**config.mk**
```make
export PLATFORM = asap7
export DESIGN_NAME = as2650_wb_mailbox_flat
export DESIGN_NICKNAME = d
export VERILOG_FILES = /design/src/rtl/as2650_wb_mailbox_if.sv /design/src/rtl/as2650_wb_mailbox.sv /design/src/flat_wrapper.sv
export SDC_FILE = /design/constraint.sdc
export NUM_CORES = 1
export LEC_CHECK = 0
export BUFFER_PORTS_ARGS = -buffer_cell BUFx3_ASAP7_75t_R
export CAP_MARGIN = 0
export CORE_AREA = 3 3 18.8 19
export CORNER = WC
export CTS_BUF_LIST = BUFx4_ASAP7_75t_R BUFx8_ASAP7_75t_R
export CTS_CLUSTER_DIAMETER = 15
export DETAILED_ROUTE_END_ITERATION = 10
export DIE_AREA = 0 0 21.8 22
export GPL_TIMING_DRIVEN = 0
export PLACE_DENSITY = 0.72
export SLEW_MARGIN = 0
export SYNTH_ARGS = -nofsm -noshare
export SYNTH_HDL_FRONTEND = slang
export SYNTH_SLANG_ARGS = --single-unit
```
**constraint.sdc**
```tcl
# times in ps, capacitances in fF
create_clock -name wb_clk_i -period 700 [get_ports wb_clk_i]
set_input_delay 70 -clock wb_clk_i [delete_from_list [all_inputs] [get_ports wb_clk_i]]
set_output_delay 70 -clock wb_clk_i [all_outputs]
set_load 1 [all_outputs]
```
**src/rtl/as2650_wb_mailbox_if.sv**
```systemverilog
// Wishbone classic bus bundle between the Caravel management SoC and the AS2650 mailbox.
interface as2650_wb_mailbox_if;
  logic        wbs_cyc_i;
  logic        wbs_stb_i;
  logic        wbs_we_i;
  logic [3:0]  wbs_sel_i;
  logic [31:0] wbs_adr_i;
  logic [31:0] wbs_dat_i;
  logic        wbs_ack_o;
  logic [31:0] wbs_dat_o;

  modport master (
    output wbs_cyc_i, wbs_stb_i, wbs_we_i, wbs_sel_i, wbs_adr_i, wbs_dat_i,
    input  wbs_ack_o, wbs_dat_o
  );

  modport slave (
    input  wbs_cyc_i, wbs_stb_i, wbs_we_i, wbs_sel_i, wbs_adr_i, wbs_dat_i,
    output wbs_ack_o, wbs_dat_o
  );
endinterface

```
**src/rtl/as2650_wb_mailbox.sv**
```systemverilog
// Wishbone byte mailbox between the SoC and the AS2650 core: h2c/c2h byte FIFOs plus status/IRQ.
// Optional feature: define MAILBOX_IRQ_EN to build the CTRL.IRQEN register and the user_irq[0] flop.
module as2650_mbox_fifo #(
  parameter int DEPTH = 8
) (
  input  logic       clk,
  input  logic       rst,
  input  logic       push,
  input  logic [7:0] din,
  input  logic       pop,
  output logic [7:0] dout,
  output logic       empty,
  output logic       full,
  output logic [7:0] count
);
  localparam int AW = $clog2(DEPTH);

  logic [AW:0] wptr, rptr, cnt;
  logic [7:0]  mem [DEPTH];
  logic        do_push, do_pop;

  assign empty   = (wptr == rptr);
  assign full    = (wptr[AW] != rptr[AW]) && (wptr[AW-1:0] == rptr[AW-1:0]);
  assign do_pop  = pop & ~empty;
  // a full FIFO still takes a byte when the head leaves in the same cycle
  assign do_push = push & (~full | do_pop);

  always_ff @(posedge clk) begin
    if (rst) begin
      wptr <= '0;
      rptr <= '0;
    end else begin
      if (do_push) wptr <= wptr + 1'b1;
      if (do_pop)  rptr <= rptr + 1'b1;
    end
  end

  always_ff @(posedge clk) begin
    if (do_push) mem[wptr[AW-1:0]] <= din;
  end

  // difference taken at pointer width so it wraps cleanly before widening
  assign cnt   = wptr - rptr;
  assign count = 8'(cnt);
  assign dout  = mem[rptr[AW-1:0]];
endmodule

module as2650_wb_mailbox #(
  parameter logic [31:0] BASE_ADDR = 32'h3000_0000,
  parameter int          DEPTH     = 8
) (
  input  logic                       wb_clk_i,
  input  logic                       wb_rst_i,
  as2650_wb_mailbox_if.slave         wbs,
  output logic [7:0]                 c_rx_data,
  output logic                       c_rx_valid,
  input  logic                       c_rx_ready,
  input  logic [7:0]                 c_tx_data,
  input  logic                       c_tx_valid,
  output logic                       c_tx_ready,
  output logic [2:0]                 user_irq
);
  typedef struct packed {
    logic [1:0] off;
    logic       we;
    logic       sel0;
    logic [7:0] dat;
  } req_t;

  logic        hit, ack;
  req_t        req;
  logic        ovf;
  logic [31:0] rdata, stat, ctrl_rd;

  logic       h2c_push, h2c_pop, h2c_empty, h2c_full;
  logic [7:0] h2c_dout, h2c_cnt;
  logic       c2h_push, c2h_pop, c2h_empty, c2h_full;
  logic [7:0] c2h_dout, c2h_cnt;
  logic       wr_txd, rd_rxd, wr_stat, wr_ctrl, ovf_set;

  assign hit = wbs.wbs_cyc_i & wbs.wbs_stb_i & ~ack &
               (wbs.wbs_adr_i[31:4] == BASE_ADDR[31:4]);

  // request is captured on the hit so the ack-cycle side effect does not depend on the master
  always_ff @(posedge wb_clk_i) begin
    if (wb_rst_i) begin
      ack <= 1'b0;
      req <= '0;
    end else begin
      ack <= hit;
      if (hit) req <= '{off: wbs.wbs_adr_i[3:2], we: wbs.wbs_we_i,
                        sel0: wbs.wbs_sel_i[0], dat: wbs.wbs_dat_i[7:0]};
    end
  end

  assign wr_txd  = ack &  req.we & (req.off == 2'd0) & req.sel0;
  assign rd_rxd  = ack & ~req.we & (req.off == 2'd1);
  assign wr_stat = ack &  req.we & (req.off == 2'd2) & req.sel0;
  assign wr_ctrl = ack &  req.we & (req.off == 2'd3) & req.sel0;

  assign h2c_push = wr_txd;
  assign h2c_pop  = c_rx_valid & c_rx_ready;
  assign c2h_push = c_tx_valid & c_tx_ready;
  assign c2h_pop  = rd_rxd;
  assign ovf_set  = wr_txd & h2c_full & ~h2c_pop;

  as2650_mbox_fifo #(.DEPTH(DEPTH)) u_h2c (
    .clk(wb_clk_i), .rst(wb_rst_i), .push(h2c_push), .din(req.dat), .pop(h2c_pop),
    .dout(h2c_dout), .empty(h2c_empty), .full(h2c_full), .count(h2c_cnt)
  );

  as2650_mbox_fifo #(.DEPTH(DEPTH)) u_c2h (
    .clk(wb_clk_i), .rst(wb_rst_i), .push(c2h_push), .din(c_tx_data), .pop(c2h_pop),
    .dout(c2h_dout), .empty(c2h_empty), .full(c2h_full), .count(c2h_cnt)
  );

  assign c_rx_data  = h2c_dout;
  assign c_rx_valid = ~h2c_empty;
  assign c_tx_ready = ~c2h_full;

  // a fresh overflow beats a clear landing in the same cycle
  always_ff @(posedge wb_clk_i) begin
    if (wb_rst_i)                      ovf <= 1'b0;
    else if (ovf_set)                  ovf <= 1'b1;
    else if (wr_stat && req.dat[4])    ovf <= 1'b0;
  end

`ifdef MAILBOX_IRQ_EN
  logic irqen, irq_q;

  always_ff @(posedge wb_clk_i) begin
    if (wb_rst_i) begin
      irqen <= 1'b0;
      irq_q <= 1'b0;
    end else begin
      if (wr_ctrl) irqen <= req.dat[0];
      irq_q <= irqen & (~c2h_empty | ovf);
    end
  end

  assign ctrl_rd  = {31'b0, irqen};
  assign user_irq = {2'b00, irq_q};
`else
  logic unused_ctrl;
  assign unused_ctrl = &{1'b0, wr_ctrl};
  assign ctrl_rd     = '0;
  assign user_irq    = 3'b000;
`endif

  assign stat = {8'h00, c2h_cnt, h2c_cnt, 3'b000, ovf, c2h_full, c2h_empty, h2c_full, h2c_empty};

  always_comb begin
    rdata = '0;
    case (req.off)
      2'd1:    if (!c2h_empty) rdata = {23'b0, 1'b1, c2h_dout};
      2'd2:    rdata = stat;
      2'd3:    rdata = ctrl_rd;
      default: rdata = '0;
    endcase
  end

  assign wbs.wbs_ack_o = ack;
  assign wbs.wbs_dat_o = (ack & ~req.we) ? rdata : '0;

  logic unused;
  assign unused = &{1'b0, wbs.wbs_adr_i[1:0], wbs.wbs_sel_i[3:1], wbs.wbs_dat_i[31:8]};
endmodule

```
**src/flat_wrapper.sv**
```systemverilog
// flat-port wrapper written by rule: the top's interface ports become plain ports
module as2650_wb_mailbox_flat 
#(
  parameter logic [31:0] BASE_ADDR = 32'h3000_0000,
  parameter int          DEPTH     = 8
)
  (wb_clk_i, wb_rst_i, c_rx_data, c_rx_valid, c_rx_ready, c_tx_data, c_tx_valid, c_tx_ready, user_irq, wbs_wbs_cyc_i, wbs_wbs_stb_i, wbs_wbs_we_i, wbs_wbs_sel_i, wbs_wbs_adr_i, wbs_wbs_dat_i, wbs_wbs_ack_o, wbs_wbs_dat_o);
  as2650_wb_mailbox_if wbs_i ();
  input  logic wb_clk_i;
  input  logic wb_rst_i;
  output logic [7:0] c_rx_data;
  output logic c_rx_valid;
  input  logic c_rx_ready;
  input  logic [7:0] c_tx_data;
  input  logic c_tx_valid;
  output logic c_tx_ready;
  output logic [2:0] user_irq;
  input wire logic [$bits(wbs_i.wbs_cyc_i)-1:0] wbs_wbs_cyc_i;
  input wire logic [$bits(wbs_i.wbs_stb_i)-1:0] wbs_wbs_stb_i;
  input wire logic [$bits(wbs_i.wbs_we_i)-1:0] wbs_wbs_we_i;
  input wire logic [$bits(wbs_i.wbs_sel_i)-1:0] wbs_wbs_sel_i;
  input wire logic [$bits(wbs_i.wbs_adr_i)-1:0] wbs_wbs_adr_i;
  input wire logic [$bits(wbs_i.wbs_dat_i)-1:0] wbs_wbs_dat_i;
  output wire logic [$bits(wbs_i.wbs_ack_o)-1:0] wbs_wbs_ack_o;
  output wire logic [$bits(wbs_i.wbs_dat_o)-1:0] wbs_wbs_dat_o;
  assign wbs_i.wbs_cyc_i = wbs_wbs_cyc_i;
  assign wbs_i.wbs_stb_i = wbs_wbs_stb_i;
  assign wbs_i.wbs_we_i = wbs_wbs_we_i;
  assign wbs_i.wbs_sel_i = wbs_wbs_sel_i;
  assign wbs_i.wbs_adr_i = wbs_wbs_adr_i;
  assign wbs_i.wbs_dat_i = wbs_wbs_dat_i;
  assign wbs_wbs_ack_o = wbs_i.wbs_ack_o;
  assign wbs_wbs_dat_o = wbs_i.wbs_dat_o;
  as2650_wb_mailbox #(.BASE_ADDR(BASE_ADDR), .DEPTH(DEPTH)) u_core (.wb_clk_i(wb_clk_i), .wb_rst_i(wb_rst_i), .wbs(wbs_i), .c_rx_data(c_rx_data), .c_rx_valid(c_rx_valid), .c_rx_ready(c_rx_ready), .c_tx_data(c_tx_data), .c_tx_valid(c_tx_valid), .c_tx_ready(c_tx_ready), .user_irq(user_irq));
endmodule
```
==> results of run 1 <==
==> cell type report <==
| class | instances | area [um^2] |
|---|---|---|
| repair buffers | 87 | 7.48 |
| plain buffers | 104 | 10.9 |
| tie cells | 19 | 0.831 |
| clock buffers | 18 | 3.00 |
| well taps | 116 | 3.38 |
| multi-input cells | 584 | 59.8 |
| inverters | 89 | 3.91 |
| fillers | 1280 | 107 |
| flip-flops and latches | 164 | 47.8 |
| clock inverters | 14 | 2.65 |
==> power groups by stage <==
stage                     Clock, uW  Combinational, uW  Sequential, uW
after floorplan                   0               61.1             276
after global placement            0               70.8             277
after detailed placement          0               71.3             277
after CTS                       166               72.4             269
after global routing            174               76.8             270
final                           165               72.7             269
==> worst min-delay path by stage <==
stage	start	end	slack, ps	depth (start not counted)
finish	c_tx_data[6]	u_core.u_c2h.mem[5][6]	17	3
CTS	wb_rst_i	u_core.u_c2h.wptr[1]	3	2
floorplan	u_core.u_h2c.mem[6][1]	u_core.u_h2c.mem[6][1]	74	1
detailed placement	u_core.u_h2c.mem[6][5]	u_core.u_h2c.mem[6][5]	77	1
global route	c_tx_data[3]	u_core.u_c2h.mem[3][3]	10	3
global placement	u_core.u_h2c.mem[6][3]	u_core.u_h2c.mem[6][3]	76	1
==> cells in the final DEF (no fill, tap or decap), types with 5 or more instances in the layout <==
cell type	count
OAI21x1	8
OR3x1	27
OR4x1	10
DFFHQNx1	164
AND5x1	5
XOR2x2	8
XNOR2x2	11
BUFx2	67
AND4x1	21
OA211x2	69
AO21x2	29
OR5x1	7
AND2x2	63
OR2x2	8
INVx1	88
TIELOx1	19
AOI21x1	55
BUFx12f	5
AO21x1	48
BUFx6f	31
BUFx8	16
NOR2x1	75
BUFx3	88
AND3x1	10
NAND2x1	84
AO32x1	5
OA21x2	24
==> sequential cells by signal, indices dropped and copies added (netlist names), named ones only <==
register and flops:
u_core.u_c2h.rptr 4, u_core.u_h2c.mem 64, u_core.u_h2c.wptr 4, u_core.u_c2h.mem 64, u_core.u_h2c.rptr 4, u_core.req 12, u_core.u_c2h.wptr 4, u_core.wbs.wbs_ack_o 1
u_core.ovf 1
==> tightest hold or removal path: stages <==
cell and delay (ps):
BUFx2 24, BUFx3 33, AO21x1 33
==> per-stage QoR <==
| stage | util | cells |
|---|---|---|
| after global routing | 0.566 | 1195 |
| after CTS | 0.566 | 1194 |
| after global placement | 0.541 | 1154 |
| final | 0.566 | 1195 |
| after floorplan | - | 960 |
| after detailed placement | 0.541 | 1154 |
==> what timing repair did <==
| action | in CTS | in global routing |
|---|---|---|
| hold endpoints to repair | 64 | 3 |
| gates resized for setup | 0 | 0 |
| hold buffers | 8 | 1 |
==> metal layers <==
layer / part of all wire / routed length (um)
M2: 0.37 / 966
M3: 0.50 / 1310
M4: 0.079 / 207
M5: 0.055 / 145
M6: 0 / 0
M7: 0 / 0
==> kinds of logic after synthesis <==
| family | share of synthesized area |
|---|---|
| xor+xnor | 0.0277 |
| simple gates | 0.242 |
| fa+ha+maj | 0.00666 |
| buf+inv | 0.121 |
| flops | 0.390 |
| other cells | 0.000357 |
| compound gates | 0.211 |
==> impl_results.md, run 1 <==
- Final hold slack: 17.3 ps
- RSZ-0062 raised after global routing: false
- GRT overflow: 0
- Final period util: 0.948
- H-tree Lvls: 4
- Crit path max-delay family: buffers and inverters
- Synth Cell Area: 123 um^2
- DRC: 0
- Clock tree root buffer cell: BUFx4
- Post-CTS setup buffer count: 0
- Crit path depth: 8
- Die Y: 22 um
- Core area: 247 um^2
- Syn_area_per_cell: 0.130 um^2
- Initial DRC count: 281
- TritonCTS clock tree: done
- Post-layout net count: 1153
- All-Layer GR Usage: 0.0658
- Status: complete, no violations
- CP cell instances: BUFx6f -> XOR2x2 -> OR4x1 -> AND2x2 -> BUFx2 -> AO32x1 -> BUFx2 -> BUFx3
- Vias per cell: 6.76
- Max VDD drop: 0.00161 V
- Fin. max-slew vios: 0
- R2R Setup Slk: 219 ps
- M4 usage: 0.0249
- Final setup TNS: 0 ps
- Top-count cell post-synth: DFFHQNx1
- Largest area contributor in the netlist: DFFHQNx1
- HP Class: in -> reg
- Clk pwr share: 0.325
- Clock buffer depth: 2
- Slew HR: 0.589
- WP data required: 630 ps
- Largest net degree at the start of global routing: 17
- Vias in the first global route: 7633
- M3 global-route usage: 0.136
- Register share of total power: 0.531
- Most Crowded Layer GR: M3
- Layout area overhead: 14.1%
- Clock sink count: 164
- Max-cap viol count: 0
- Reg-to-reg startpoint: u_core.u_c2h.wptr[1]
- Fraction of layout cells with a size suffix above 1: 0.410
- DRT antenna net count: 0
- Clock Latency Late Sink: 119 ps
- Critical path endpoint: wbs_wbs_dat_o[4]
- R2R Path End: u_core.u_c2h.mem[0][5]
- Post-synth top area share: 0.390
- Mapped Cells: 942
- Global Route M2 Usage: 0.134
- Critical Path Source: u_core.u_c2h.wptr[1]
- Final Hold Fails: 0
- Die area: 480 um^2
- Cells taking the most area after synthesis: DFFHQNx1 (39%), OA211x2 (6.6%), NAND2x1 (6.0%), NOR2x1 (5.4%), AOI21x1 (5.2%)
- Antenna cells: 0
- Crit path setup slack, layout: 36.1 ps
- Chip width: 21.8 um
- Yosys Warn Count: 1
- Ys flop type: DFFHQNx1
- Synth cell types: 35
- Synth top cells by count: DFFHQNx1 (164), INVx1 (88), NAND2x1 (84), NOR2x1 (75), OA211x2 (69)
- Setup crit start kind: flop
- Port bufs: 78
- Starting Density: 0.496
- DP Worst Slack: 160 ps
- Row count: 58
- Crit Path Category: reg -> out
- WL final: 2630 um
- Worst-path clk slew: 30 ps
- 1st-pass router iterations: 4
- Endpoints failing setup: 0
- CP most frequent cell: BUFx2
- Synth Register Bits: 164
- Worst-path maximum fanout: 10
- Asr flop ratio synth: 0
- Power share of the combinational group: 0.144
- Cts bufs inserted: 17
- Fmax: 1510 MHz
- Placer Congestion: 0.549
- Net Sw Frac: 0.256
- # IOs: 129
- Final Skew: 9.13 ps
- Slowest CP cell: DFFHQNx1
- Total chip power: 506 uW
- Worst reg2reg path depth: 8
- Routed wire length per instance: 2.20 um
- Internal power: 375 uW
- CP Data Arrival Time: 594 ps
- Detail Placement HPWL: 2040 um
- CP endpoint kind: output port
- CP bufs+invs: 4
- Psw: 130 uW
- Min Tclk post-route: 664 ps
- Crit path largest cell delay: 100 ps
- First-pass GRT wire length: 4040 um
- Worst-Margin Slew: 131 ps
- Power Density: 3620 nW/um^2
- Leak: 2.06 uW
- Post-synthesis sequential area ratio: 0.390
- Final instance area: 140 um^2
- Total number of vias: 8080
- Placed cell area: 134 um^2
Power figures use the tool's default switching activity.
==> inputs of run 2 (changes only) <==
CELL_PAD_IN_SITES_DETAIL_PLACEMENT = 0   (was unset)
CELL_PAD_IN_SITES_GLOBAL_PLACEMENT = 1   (was unset)
PLACE_DENSITY = unset   (was 0.72)
PLACE_DENSITY_LB_ADDON = 0.1   (was unset)
==> run 2 against run 1 <==
Net effect: worst setup slack gained 0.74 ps; clock skew grew 0.52 ps; cell count about the same; critical path depth unchanged; worst hold slack worse by 12 ps; global-route usage increased by 0.14 points; critical endpoint unchanged; highest routed layer unchanged.
==> impl_results.md, run 2 (same netlist as run 1, synthesis figures left out) <==
- CP Data Arrival Time: 593 ps (about the same)
- First-pass GRT wire length: 4120 um (+2.1%)
- Max-cap viol count: 0 (unchanged)
- Endpoints failing setup: 0 (unchanged)
- Worst-Margin Slew: 126 ps (-5.31 ps)
- Leak: 2.06 uW (about the same)
- Psw: 131 uW (+0.80%)
- WHS Endpoint: u_core.u_h2c.wptr[1]
- Clock buffer depth: 2 (unchanged)
- Core area: 247 um^2 (unchanged)
- WP data required: 630 ps (about the same)
- 1st-pass router iterations: 4 (unchanged)
- Hold Path Cell Cnt: 2 (-1)
- Most frequent cells in the layout: DFFHQNx1 (164), INVx1 (88), BUFx3 (88)
- Post-layout net count: 1152 (-0.087%)
- Register share of total power: 0.530 (about the same)
- Final cell count without fillers: 1194 (-0.084%)
- Chip width: 21.8 um (unchanged)
- WL final: 2710 um (+2.8%)
- Placer Congestion: 0.558 (+1.6%)
- Final Hold Fails: 0 (unchanged)
- GRT overflow: 0 (unchanged)
- Clk pwr share: 0.327 (+0.002)
- Power Density: 3640 nW/um^2 (+0.59%)
- Worst reg2reg path depth: 8 (unchanged)
- Crit Path Category: reg -> out
- TritonCTS clock tree: done
- Vias per cell: 6.89 (+2.0%)
- Final period util: 0.947 (-0.00106)
- Reg-to-reg startpoint: u_core.u_h2c.wptr[2]
- All-Layer GR Usage: 0.0672 (+0.00142)
- Worst-path clk slew: 30 ps (about the same)
- Detail Placement HPWL: 2070 um (+1.4%)
- Port bufs: 78 (unchanged)
- HP Class: in -> reg
- Final Skew: 9.65 ps (+0.518 ps)
- Row count: 58 (unchanged)
- Final setup TNS: 0 ps (unchanged)
- Clock Latency Late Sink: 119 ps (about the same)
- Worst-path maximum fanout: 10 (unchanged)
- Post-CTS setup buffer count: 0 (unchanged)
- Min Tclk post-route: 663 ps (-0.742 ps)
- Total chip power: 508 uW (+0.27%)
- Routed wire length per instance: 2.27 um (+2.9%)
- Commonest non-fill, non-tap cell in the layout: DFFHQNx1
- Fin. max-slew vios: 0 (unchanged)
- Fraction of layout cells with a size suffix above 1: 0.409 (-0.000548)
- Starting Density: 0.496 (unchanged)
- Setup crit start kind: flop
- Placed Cells: 1154 (unchanged)
- Internal power: 375 uW (about the same)
- Largest net degree at the start of global routing: 17 (unchanged)
- Clock sink count: 164 (unchanged)
- Vias in the first global route: 7602 (-0.41%)
- Clock tree root buffer cell: BUFx4
- Hold_sp: wb_rst_i
- Antenna cells: 0 (unchanged)
- Post-cts sizing count: 0 (unchanged)
- H-tree Lvls: 4 (unchanged)
- R2R Path End: u_core.u_h2c.mem[7][5]
- Die Y: 22 um (unchanged)
- # IOs: 129 (unchanged)
- CP endpoint kind: output port
- Cts bufs inserted: 17 (unchanged)
- Net Sw Frac: 0.257 (+0.00136)
- Total number of vias: 8231 (+1.9%)
- Hold buffer count at CTS: 8 (unchanged)
- DRC: 0 (unchanged)
- Max VDD drop: 0.00143 V (-11%)
- Fmax: 1510 MHz (+0.11%)
- Initial DRC count: 185 (-34%)
- Slew HR: 0.606 (+0.0166)
- RSZ-0062 raised after global routing: false
- Die area: 480 um^2 (unchanged)
- DRT antenna net count: 0 (unchanged)
- Status: complete, no violations
- Power share of the combinational group: 0.143 (about the same)
- Layout area overhead: 13.8%
- # fillers: 1375 (+7.4%)
- R2R Setup Slk: 214 ps (-5 ps)
==> run 2: routing by layer <==
metal  global-route usage  part of all wire  routed length, um  vias to the layer above
M7                      0                 0                  0                        -
M4                 0.0207             0.067                182                      100
M3                  0.137              0.49               1330                      353
M5                 0.0296             0.060                163                        0
M6                      0                 0                  0                        0
M1                      -                 -                  -                     3331
M2                  0.140              0.38               1030                     4447
==> run 2: final cells by class <==
cell class	count	area [um^2]	share of cell area
Sequential cell	164	47.8	0.343
Clock buffer	18	3.00	0.0215
Inverter	89	3.91	0.0280
Tie cell	19	0.831	0.00596
Clock inverter	14	2.27	0.0163
Multi-Input combinational cell	584	59.8	0.429
Timing Repair Buffer	86	7.41	0.0531
Tap cell	116	3.38	0.0243
Buffer	104	10.9	0.0785
==> run 2: worst max-delay path by stage <==
stage / from / endpoint
finish: u_core.u_c2h.wptr[1] / wbs_wbs_dat_o[4]
CTS: u_core.u_c2h.wptr[1] / wbs_wbs_dat_o[4]
floorplan: u_core.u_c2h.wptr[1] / wbs_wbs_dat_o[2]
detailed placement: u_core.u_c2h.wptr[1] / wbs_wbs_dat_o[4]
global route: u_core.u_c2h.wptr[1] / wbs_wbs_dat_o[4]
global placement: u_core.u_c2h.wptr[1] / wbs_wbs_dat_o[4]
==> run 2: worst max-delay path, stage by stage (launching register included) <==
cell      delay [ps]
DFFHQNx1         100
BUFx6f            44
XOR2x2            43
OR4x1             75
AND2x2            45
BUFx2             52
AO32x1            55
BUFx2             32
BUFx3             27
==> run 2: power by group through the flow <==
stage	Clock, uW	Combinational [uW]	Sequential, uW
floorplan	0	61.1	276
global placement	0	70.8	277
detailed placement	0	71.2	277
CTS	167	72.2	270
global route	175	76.5	271
finish	166	72.4	269
==> run 2: metrics by stage <==
step / setup WS [ps] / util / instance area [um^2] / hold WS [ps]
CTS: 29.5 / 0.564 / 139 / 1.70
global placement: 161 / 0.541 / 134 / 76.6
finish: 36.9 / 0.564 / 139 / 4.84
floorplan: 225 / - / 123 / 74.4
global route: 9.68 / 0.564 / 139 / 0.722
detailed placement: 164 / 0.541 / 134 / 77.5
==> inputs of run 3 (changes only) <==
MAX_ROUTING_LAYER = M5   (was unset)
RECOVER_POWER = 100   (was unset)
==> run 3 against run 2 <==
Net effect: clock power is essentially flat; non-clock buffer count is the same; sequential power is essentially flat; flip-flop and latch count is the same; fmax shrank 0.16%; cell count is the same; routed wire length grew 0.41%; utilization shrank 1.4 points; worst setup slack lost 1.0 ps; critical path type unchanged.
==> impl_results.md, run 3 (same netlist as run 1, synthesis figures left out) <==
- CP Data Arrival Time: 594 ps (about the same)
- Post-layout net count: 1152 (unchanged)
- DRC: 0 (unchanged)
- Max-cap viol count: 0 (unchanged)
- R2R Setup Slk: 155 ps (-59 ps)
- Detail Placement HPWL: 2070 um (unchanged)
- Chip width: 21.8 um (unchanged)
- Fmax: 1510 MHz (-0.16%)
- Routed wire length per instance: 2.27 um (+0.41%)
- Endpoints failing setup: 0 (unchanged)
- Worst-path maximum fanout: 10 (unchanged)
- Core area: 247 um^2 (unchanged)
- Slew HR: 0.566 (-0.0397)
- Clock Latency Late Sink: 120 ps (about the same)
- Largest net degree at the start of global routing: 17 (unchanged)
- Initial DRC count: 168 (-9.2%)
- Row count: 58 (unchanged)
- Fin. max-slew vios: 0 (unchanged)
- Reg-to-reg startpoint: u_core.u_c2h.wptr[1]
- Fraction of layout cells with a size suffix above 1: 0.404 (-0.00464)
- Min Tclk post-route: 664 ps (+1.05 ps)
- R2R Path End: u_core.u_c2h.mem[2][6]
- Crit path largest cell delay: 100 ps (about the same)
- Final Hold Fails: 0 (unchanged)
- DRT antenna net count: 0 (unchanged)
- Worst reg2reg path depth: 8 (unchanged)
- WP data required: 630 ps (about the same)
- Die Y: 22 um (unchanged)
- Critical Path Source: u_core.u_c2h.wptr[1]
- Port bufs: 78 (unchanged)
- Leak: 1.91 uW (-7.6%)
- HP Class: in -> reg
- # IOs: 129 (unchanged)
- Final Skew: 10.6 ps (+0.979 ps)
- CP endpoint kind: output port
- Critical path endpoint: wbs_wbs_dat_o[4]
- Die area: 480 um^2 (unchanged)
- H-tree Lvls: 4 (unchanged)
- Slowest CP cell: DFFHQNx1
- Placer Congestion: 0.598 (+7.2%)
- Post-CTS setup buffer count: 0 (unchanged)
- Vias in the first global route: 7535 (-0.88%)
- Status: complete, no violations
- WL final: 2720 um (+0.41%)
- Worst-Margin Slew: 139 ps (+12.7 ps)
- Starting Density: 0.496 (unchanged)
- Clock sink count: 164 (unchanged)
- Placed cell area: 134 um^2 (unchanged)
- Final Util: 0.551 (-0.0138)
- Layout area overhead: 11.0%
- Final instance area: 136 um^2 (-2.4%)
- Commonest non-fill, non-tap cell in the layout: DFFHQNx1
- Final period util: 0.949 (+0.00150)
- Antenna cells: 0 (unchanged)
- Total number of vias: 8217 (-0.17%)
- All-Layer GR Usage: 0.0875 (+0.0203)
- Power Density: 3720 nW/um^2 (+2.2%)
- GRT overflow: 0 (unchanged)
- Crit Path Category: reg -> out
- 1st-pass router iterations: 4 (unchanged)
- Final setup TNS: 0 ps (unchanged)
- CP cell instances: BUFx6f -> XOR2x2 -> OR4x1 -> AND2x2 -> BUFx2 -> AO32x1 -> BUFx2 -> BUFx3
- Worst-path clk slew: 30 ps (about the same)
- CP most frequent cell: BUFx2
- Most frequent cells in the layout: DFFHQNx1 (164), BUFx2 (119), INVx1 (89)
- Cts bufs inserted: 17 (unchanged)
- Setup crit start kind: flop
- Max VDD drop: 0.00144 V (+0.64%)
- RSZ-0062 raised after global routing: false
- Clock buffer depth: 2 (unchanged)
- Vias per cell: 6.88 (-0.17%)
- Clock tree root buffer cell: BUFx4
- TritonCTS clock tree: done
- First-pass GRT wire length: 4130 um (+0.24%)
[run 3: metal layers]
layer	part of all wire	vias to the layer above	track usage	wire, um
M4	0.062	92	0.0194	169
M1	-	3330	-	-
M3	0.50	317	0.141	1360
M6	0	0	-	0
M2	0.39	4478	0.141	1060
M7	0	-	-	0
M5	0.049	0	0.0244	132
[run 3: report_power, final]
part           total [uW]  switching, uW  internal, uW  leakage, uW
logic                70.9           24.3          45.3         1.32
registers             269           15.4           253        0.500
clock network         166           90.7          75.1       0.0814
[run 3: worst max-delay path: cells and delay by family (launching register included)]
kind            cells  cell delay (ps)
compound gates      1               56
xor+xnor            1               42
buf+inv             4              156
flops               1              100
simple gates        2              120
[run 3: worst min path at each step]
stage               cells past startpoint                      to                   start
global route                            2    u_core.u_h2c.wptr[1]                wb_rst_i
floorplan                               1  u_core.u_h2c.mem[6][1]  u_core.u_h2c.mem[6][1]
CTS                                     2    u_core.u_h2c.wptr[1]                wb_rst_i
global placement                        1  u_core.u_h2c.mem[6][6]  u_core.u_h2c.mem[6][6]
finish                                  2    u_core.u_h2c.wptr[1]                wb_rst_i
detailed placement                      1  u_core.u_h2c.mem[6][0]  u_core.u_h2c.mem[6][0]
[run 3: what timing repair did]
| action | 4_1_cts | 5_1_grt |
|---|---|---|
| hold buffers | 8 | 0 |
| gates resized for setup | 0 | 0 |
| endpoints found under the hold margin | 61 | 0 |
[run 3: through the flow]
| step | setup slack [ps] | power (uW) | instances | hold WS [ps] |
|---|---|---|---|---|
| 5_1_grt | 11.2 | 520 | 1194 | 0.917 |
| 6_report | 35.8 | 506 | 1194 | 4.81 |
| 4_1_cts | 29.4 | 509 | 1194 | 1.66 |
| 2_1_floorplan | 225 | 337 | 960 | 74.4 |
| 3_5_place_dp | 164 | 348 | 1154 | 77.5 |
| 3_3_place_gp | 161 | 348 | 1154 | 76.6 |
[run 3: cell type report]
type	count	area, um^2
plain buffers	104	8.49
clock buffers	18	3.00
clock inverters	14	2.27
fillers	1413	111
inverters	89	3.89
multi-input cells	584	59.2
flip-flops and latches	164	47.8
well taps	116	3.38
tie cells	19	0.831
repair buffers	86	7.04
